===== src/rtl/stream_demux_pkt.sv =====
// Registered 1-to-N_OUT stream demultiplexer with per-packet locked routing.
// Packets addressed past the last channel are consumed and counted as drops.
module stream_demux_pkt #(
    parameter  int DATA_W = 8,
    parameter  int N_OUT  = 4,
    localparam int SEL_W  = (N_OUT > 2) ? $clog2(N_OUT) : 1
) (
    input  logic                    clk,
    input  logic                    rst,
    input  logic                    s_valid,
    output logic                    s_ready,
    input  logic [DATA_W-1:0]       s_data,
    input  logic                    s_last,
    input  logic [SEL_W-1:0]        sel,
    output logic [N_OUT-1:0]        m_valid,
    input  logic [N_OUT-1:0]        m_ready,
    output logic [N_OUT*DATA_W-1:0] m_data,
    output logic [N_OUT-1:0]        m_last,
    output logic [15:0]             drop_cnt
);

    typedef enum logic [1:0] {IDLE, PASS, DROP} state_t;

    state_t               state;
    logic [SEL_W-1:0]     lock_sel;
    logic [SEL_W-1:0]     target;
    logic [N_OUT-1:0]     free;
    logic [N_OUT-1:0]     match;
    logic [N_OUT-1:0]     wr;
    logic                 hit;
    logic                 accept;

    assign free   = ~m_valid | m_ready;
    assign target = (state == PASS) ? lock_sel : sel;

    // A target with no matching channel (or the DROP state) is always ready.
    always_comb begin
        s_ready = 1'b1;
        match   = '0;
        for (int i = 0; i < N_OUT; i++) begin
            if (state != DROP && target == SEL_W'(i)) begin
                match[i] = 1'b1;
                s_ready  = free[i];
            end
        end
    end

    assign hit    = |match;
    assign accept = s_valid && s_ready;
    assign wr     = accept ? match : '0;

    always_ff @(posedge clk or posedge rst) begin
        if (rst) begin
            state    <= IDLE;
            lock_sel <= '0;
            drop_cnt <= '0;
        end else if (accept) begin
            case (state)
                IDLE: begin
                    if (hit) begin
                        if (!s_last) begin
                            lock_sel <= sel;
                            state    <= PASS;
                        end
                    end else begin
                        if (drop_cnt != 16'hFFFF)
                            drop_cnt <= drop_cnt + 16'd1;
                        if (!s_last)
                            state <= DROP;
                    end
                end
                PASS, DROP: begin
                    if (s_last)
                        state <= IDLE;
                end
                default: state <= IDLE;
            endcase
        end
    end

    // Output registers: a write wins over a drain, so a full register refills on the same edge.
    always_ff @(posedge clk or posedge rst) begin
        if (rst) begin
            m_valid <= '0;
            m_last  <= '0;
            m_data  <= '0;
        end else begin
            for (int i = 0; i < N_OUT; i++) begin
                if (wr[i]) begin
                    m_valid[i]                  <= 1'b1;
                    m_last[i]                   <= s_last;
                    m_data[i*DATA_W +: DATA_W]  <= s_data;
                end else if (m_ready[i]) begin
                    m_valid[i] <= 1'b0;
                end
            end
        end
    end

endmodule

===== config.mk =====
export PLATFORM = asap7
export DESIGN_NAME = stream_demux_pkt
export DESIGN_NICKNAME = d
export VERILOG_FILES = /design/src/rtl/stream_demux_pkt.sv
export SDC_FILE = /design/constraint.sdc
export NUM_CORES = 1
export LEC_CHECK = 0
export CORE_UTILIZATION = 35
export CORNER = BC
export DETAILED_ROUTE_END_ITERATION = 16
export DONT_BUFFER_PORTS = 1
export PLACE_DENSITY = 0.56
export SETUP_SLACK_MARGIN = 30.0
export SKIP_CTS_REPAIR_TIMING = 1
export SYNTH_ARGS = -nofsm -noshare
export SYNTH_HDL_FRONTEND = slang
export SYNTH_SLANG_ARGS = --single-unit

===== constraint.sdc =====
# times in ps, capacitances in fF
create_clock -name clk -period 180 [get_ports clk]
set_input_delay 18 -clock clk [delete_from_list [all_inputs] [get_ports clk]]
set_output_delay 18 -clock clk [all_outputs]
set_load 10 [all_outputs]

==> results of run 1 <==
==> per-layer routing <==
layer  wire, um  up-vias  GRT usage, %
M6            0        0             0
M2          320     1488          15.0
M1            -     1014             -
M7            0        -             0
M3          380      220          12.0
M4          120       44          3.08
M5           41        0          2.53
==> power by group through the flow <==
stage	Combinational [mW]	Sequential (mW)	Clock, mW
finish	1.60	0.695	0.222
floorplan	1.21	0.703	0
CTS	1.52	0.696	0.226
global route	1.65	0.703	0.235
global placement	1.51	0.707	0
detailed placement	1.51	0.708	0
==> cells in the mapped netlist <==
cell type | number | area share [%]
NOR2x1 | 3 | 0.77
AO22x2 | 1 | 0.43
TIEHIx1 | 1 | 0.13
BUFx6f | 4 | 1.7
AOI21x1 | 3 | 1.0
OR4x2 | 1 | 0.34
BUFx3 | 1 | 0.26
OR3x1 | 3 | 0.77
AND5x1 | 1 | 0.34
AND4x1 | 1 | 0.30
DFFASRHQNx1 | 43 | 48
NAND2x1 | 4 | 1.0
AO32x2 | 2 | 0.77
OR5x1 | 38 | 13
BUFx2 | 26 | 5.6
AND5x2 | 4 | 3.4
OA21x2 | 38 | 11
TIELOx1 | 1 | 0.13
OR3x2 | 3 | 0.90
AOI22x1 | 1 | 0.43
AO21x1 | 4 | 1.0
OR2x2 | 4 | 1.0
OAI21x1 | 2 | 0.69
INVx1 | 48 | 6.2
==> placed cells by master, fill, tap and decap left out, drive strengths merged, types with 6 or more instances in the layout <==
| master | synthesis | routed |
|---|---|---|
| OR3 | 6 | 6 |
| OA21 | 38 | 38 |
| TIELO | 1 | 16 |
| DFFASRHQN | 43 | 43 |
| BUF | 31 | 86 |
| TIEHI | 1 | 43 |
| INV | 48 | 49 |
| OR5 | 38 | 38 |
| AND5 | 5 | 9 |
==> state kept, by name (all words and copies together) (netlist names) <==
signal / count
m_valid: 4
state: 1
lock_sel: 2
m_last: 4
m_data: 32
==> worst max-delay path, stage by stage (launching register included) <==
cell and delay [ps]:
DFFASRHQNx1 55, NOR2x1 13, AO32x2 31, AO22x2 24, OR3x2 32, INVx4 14
==> worst max-delay path by stage <==
| stage | start | end | slack (ps) | cells past startpoint |
|---|---|---|---|---|
| global placement | state[0] | m_last[1] | -12 | 5 |
| finish | state[0] | s_ready | -49 | 5 |
| global route | state[0] | s_ready | -56 | 5 |
| CTS | state[0] | s_ready | -56 | 5 |
| detailed placement | state[0] | m_data[9] | -16 | 5 |
| floorplan | state[0] | s_ready | -24 | 6 |
==> layout make-up <==
class	instances	area [sq um]	share of cell area (%)
Clock inverter	1	0.0729	0.161
Tie cell	59	2.58	5.71
Timing Repair Buffer	79	7.00	15.5
Multi-Input combinational cell	117	14.2	31.4
Clock buffer	7	0.773	1.71
Tap cell	72	2.10	4.65
Inverter	48	2.14	4.75
Sequential cell	43	16.3	36.1
==> cells by family after synthesis <==
| family | Yosys count | synth area share (%) |
|---|---|---|
| flops | 43 | 48.1 |
| compound gates | 51 | 15.8 |
| simple gates | 62 | 22.0 |
| other cells | 2 | 0.258 |
| buf+inv | 79 | 13.8 |
==> flow_summary.yaml, run 1 <==
status:
  outcome: "finished, violations left"
  violations: "setup timing"
place:
  gp_congestion: 0.539
  placed_cell_area_sq_um: 40.5
  hpwl_um: 582
  place_ws_ps: -15.8
  port-buffer-count: 0
  dp_cells: 383
setup_path:
  crit_path_end_kind: "output pin"
  r2r_cells: 7
  crit_type: "flip-flop to output pin"
  crit_path_max_fanout: 5
  required_ps: 162
  cp.arrival_ps: 211
  rr_endpoint: "m_data[26]"
  r2r_start: "state[0]"
  worstSetupStartpointType: "flip-flop"
  reg2reg_slack_ps: -42
sta:
  hold_violations: 0
  fin_ws_ps: -49.0
  period_needed_ps: 229
  skew_ps: 3.80
  finalSetupViolCount: 44
  slew_violations: 0
  timing.slew.headroom_pct: 68.0
  timing.fmax_mhz: 4370
  period_share_pct: 127
  rsz0062_at_grt: "yes"
  whs_ps: 0.481
  tns_ps: -1534
  worstMarginPinSlew_ps: 102
global_route:
  grt_pass1_vias: 2281
  grt_first_pass_wirelength_um: 1170
  grt-ovfl-total: 0
  grt_usage_pct: 6.58
  grt_max_degree: 44
pwr:
  internal-power_mw: 1.31
  power_mw: 2.52
  comb_power_share_pct: 63.6
  switching_power_mw: 1.21
  power_frac_seq_pct: 27.6
  power-per-cell-area_nw_per_um2: 55800
  switching_share_pct: 47.9
  p_clk_share_pct: 8.8
  max-vdd-ir-drop_mv: 12.4
  p_leak_nw: 22.6
floorplanning:
  core_region_area_sq_um: 95.0
  die_h_um: 11.8
  chipWidth_um: 11.8
  io_pins: 75
  start_util_pct: 35.7
  die_area_sq_um: 140
  rows: 36
routing:
  drc: 0
  drt-wirelength-per-cell_um: 2.03
  firstDrtPassIters: 4
  vias: 2766
  ant_nets: 0
  via_per_inst: 6.49
  drtIter0Drc: 128
  wirelength_um: 863
synthesis:
  synth.ff_latch_count: 43
  syn_inst: 237
  seq_area_frac_synth_pct: 48.1
  syn-cell-area_sq_um: 33.9
  syn_area_per_cell_sq_um: 0.143
  synth.distinct_cells: 24
  ys.warnings.count: 1
flow_run:
  cap_violations: 0
cts:
  numCtsBuffers: 5
  clk_latency_ps: 40
  clock-sinks: 43
  root_buffer: "BUFx2"
  cts_tree: "done"
  clockBufferDepth: 2
  path_clk_slew_ps: 28
  h-tree-depth: 2
finish:
  nFillCells: 550
  final_util_pct: 47.5
  diodes: 0
  fin_area_sq_um: 45.2
  instances_no_fill: 426
  drive_gt1_share_pct: 41.8
  final_nets: 371
  area_growth_pct: 33.3
hold_path:
  min-delay-start: "m_ready[3]"
  hold_end: "m_valid[3]"
  hold_class: "primary input to flip-flop"
  hold_path_depth: 3
Power figures use the tool's default switching activity.
==> inputs of run 2 (changes only) <==
--- a/config.mk
+++ b/config.mk
@@ -5,13 +5,16 @@
 export SDC_FILE = /design/constraint.sdc
 export NUM_CORES = 1
 export LEC_CHECK = 0
+export CELL_PAD_IN_SITES_DETAIL_PLACEMENT = 1
+export CELL_PAD_IN_SITES_GLOBAL_PLACEMENT = 1
 export CORE_UTILIZATION = 35
 export CORNER = BC
 export DETAILED_ROUTE_END_ITERATION = 16
 export DONT_BUFFER_PORTS = 1
-export PLACE_DENSITY = 0.56
+export PLACE_DENSITY = 0.67
 export SETUP_SLACK_MARGIN = 30.0
 export SKIP_CTS_REPAIR_TIMING = 1
 export SYNTH_ARGS = -nofsm -noshare
 export SYNTH_HDL_FRONTEND = slang
 export SYNTH_SLANG_ARGS = --single-unit
+export TNS_END_PERCENT = 1
==> run 2 against run 1 <==
  * The flow still finishes with violations (setup timing)
  * Sequential power barely moved
  * Via count fell by 3.5%
  * First-iteration DRC count fell by 20%
  * Fmax rose by 1.1%
  * Global-route usage rose by 0.36 points
  * Largest cell class unchanged
==> flow_summary.yaml, run 2 (synthesis results as in run 1) <==
routing:
  drt-wirelength-per-cell_um: 2.03
  firstDrtPassIters: 3
  drtIter0Drc: 103
  routed.top_layer: "M5"
  dr_wl_m4_um: 103
  ant_nets: 0
  drc: 0
  m2_length_um: 306
  wirelength_um: 852
  via_per_inst: 6.36
  dr_wl_m3_um: 402
  vias: 2670
cts:
  path_clk_slew_ps: 32
  clk_latency_ps: 41
  cts_tree: "done"
  clockBufferDepth: 2
  clock-sinks: 43
  h-tree-depth: 2
  root_buffer: "BUFx2"
  numCtsBuffers: 5
hold_path:
  hold_class: "primary input to flip-flop"
  min-delay-start: "s_data[0]"
setup_path:
  crit_type: "flip-flop to output pin"
  reg2reg_slack_ps: -29
  startpoint: "state[0]"
  cp.arrival_ps: 209
  r2r_cells: 7
  critPathCapture: "s_ready"
  crit_path_end_kind: "output pin"
  r2r_start: "state[0]"
  crit_path_max_fanout: 5
  rr_endpoint: "m_data[27]"
  worstSetupStartpointType: "flip-flop"
  required_ps: 162
finish:
  final_cell_mix: "49 x BUFx3, 47 x INVx1, 43 x DFFASRHQNx1, 43 x TIEHIx1"
  nFillCells: 654
  diodes: 0
  fin_area_sq_um: 43.3
  instances_no_fill: 420
  drive_gt1_share_pct: 40.2
  final_util_pct: 45.6
  top_regs: "m_data (32), m_last (4), m_valid (4)"
  final_common_cell: "BUFx3"
  final_nets: 365
  largest_reg_flops: 32
  area_growth_pct: 27.8
  regMostFlops: "m_data"
flow_run:
  cap_violations: 0
global_route:
  grt_usage_pct: 6.94
  grt_max_degree: 31
  grt_pass1_vias: 2448
  grt-ovfl-total: 0
  grt_first_pass_wirelength_um: 1220
place:
  dp_cells: 387
  gp_congestion: 0.549
  place_ws_ps: -19.3
  port-buffer-count: 0
  placed_cell_area_sq_um: 40.9
  hpwl_um: 615
floorplanning:
  io_pins: 75
  core_region_area_sq_um: 95.0
  chipWidth_um: 11.8
  die_h_um: 11.8
  start_util_pct: 35.7
  rows: 36
  die_area_sq_um: 140
pwr:
  max-vdd-ir-drop_mv: 13.9
  power_mw: 2.42
  internal-power_mw: 1.23
  p_leak_nw: 21.1
  switching_power_mw: 1.19
  switching_share_pct: 49.3
  power_frac_seq_pct: 28.8
  comb_power_share_pct: 64.0
  p_clk_share_pct: 7.2
  power-per-cell-area_nw_per_um2: 55800
sta:
  tns_ps: -993
  period_needed_ps: 227
  rsz0062_at_grt: "yes"
  slew_violations: 0
  skew_ps: 4.79
  hold_violations: 0
  fin_ws_ps: -46.6
  worstMarginPinSlew_ps: 66.2
  period_share_pct: 126
  timing.fmax_mhz: 4410
  whs_ps: 3.05
  finalSetupViolCount: 44
  timing.slew.headroom_pct: 79.3
status:
  violations: "setup timing"
  outcome: "finished, violations left"
## run 2: changes by cell type in the layout (fill, tap and decap cells not counted), sizes merged
cell / before / now
AND5: 9 / 5
INV: 49 / 50
BUF: 86 / 83
## run 2: worst min path at each step
| stage | slack, ps | cells past startpoint | to |
|---|---|---|---|
| global placement | 26 | 1 | m_data[13] |
| global route | 2 | 2 | m_data[4] |
| finish | 3 | 2 | m_data[0] |
| floorplan | 29 | 2 | m_valid[0] |
| detailed placement | 26 | 1 | m_data[13] |
| CTS | -22 | 1 | m_data[13] |
## run 2: layout make-up
type | count | area (sq um) | share of cell area (%)
Tap cell | 72 | 2.10 | 4.85
Clock buffer | 6 | 0.437 | 1.01
Timing Repair Buffer | 77 | 6.77 | 15.6
Clock inverter | 2 | 0.146 | 0.337
Inverter | 48 | 2.14 | 4.95
Multi-Input combinational cell | 113 | 12.8 | 29.7
Tie cell | 59 | 2.58 | 5.96
Sequential cell | 43 | 16.3 | 37.6
## run 2: layer usage
| metal | vias up | GRT usage, % |
|---|---|---|
| M7 | - | 0 |
| M5 | 0 | 2.29 |
| M3 | 175 | 13.5 |
| M4 | 45 | 3.87 |
| M6 | 0 | 0 |
| M2 | 1464 | 14.6 |
| M1 | 986 | - |
## run 2: critical path, cell delays in order (launching register included)
cell         delay, ps
DFFASRHQNx1         55
NOR2x1              13
AO32x2              31
AO22x2              23
OR3x2               30
INVx4               14
## run 2: power groups by stage
stage / clock [mW] / sequential [mW] / combinational [mW]
finish: 0.174 / 0.696 / 1.55
global route: 0.185 / 0.704 / 1.59
detailed placement: 0 / 0.709 / 1.52
CTS: 0.175 / 0.697 / 1.52
global placement: 0 / 0.707 / 1.51
floorplan: 0 / 0.703 / 1.21
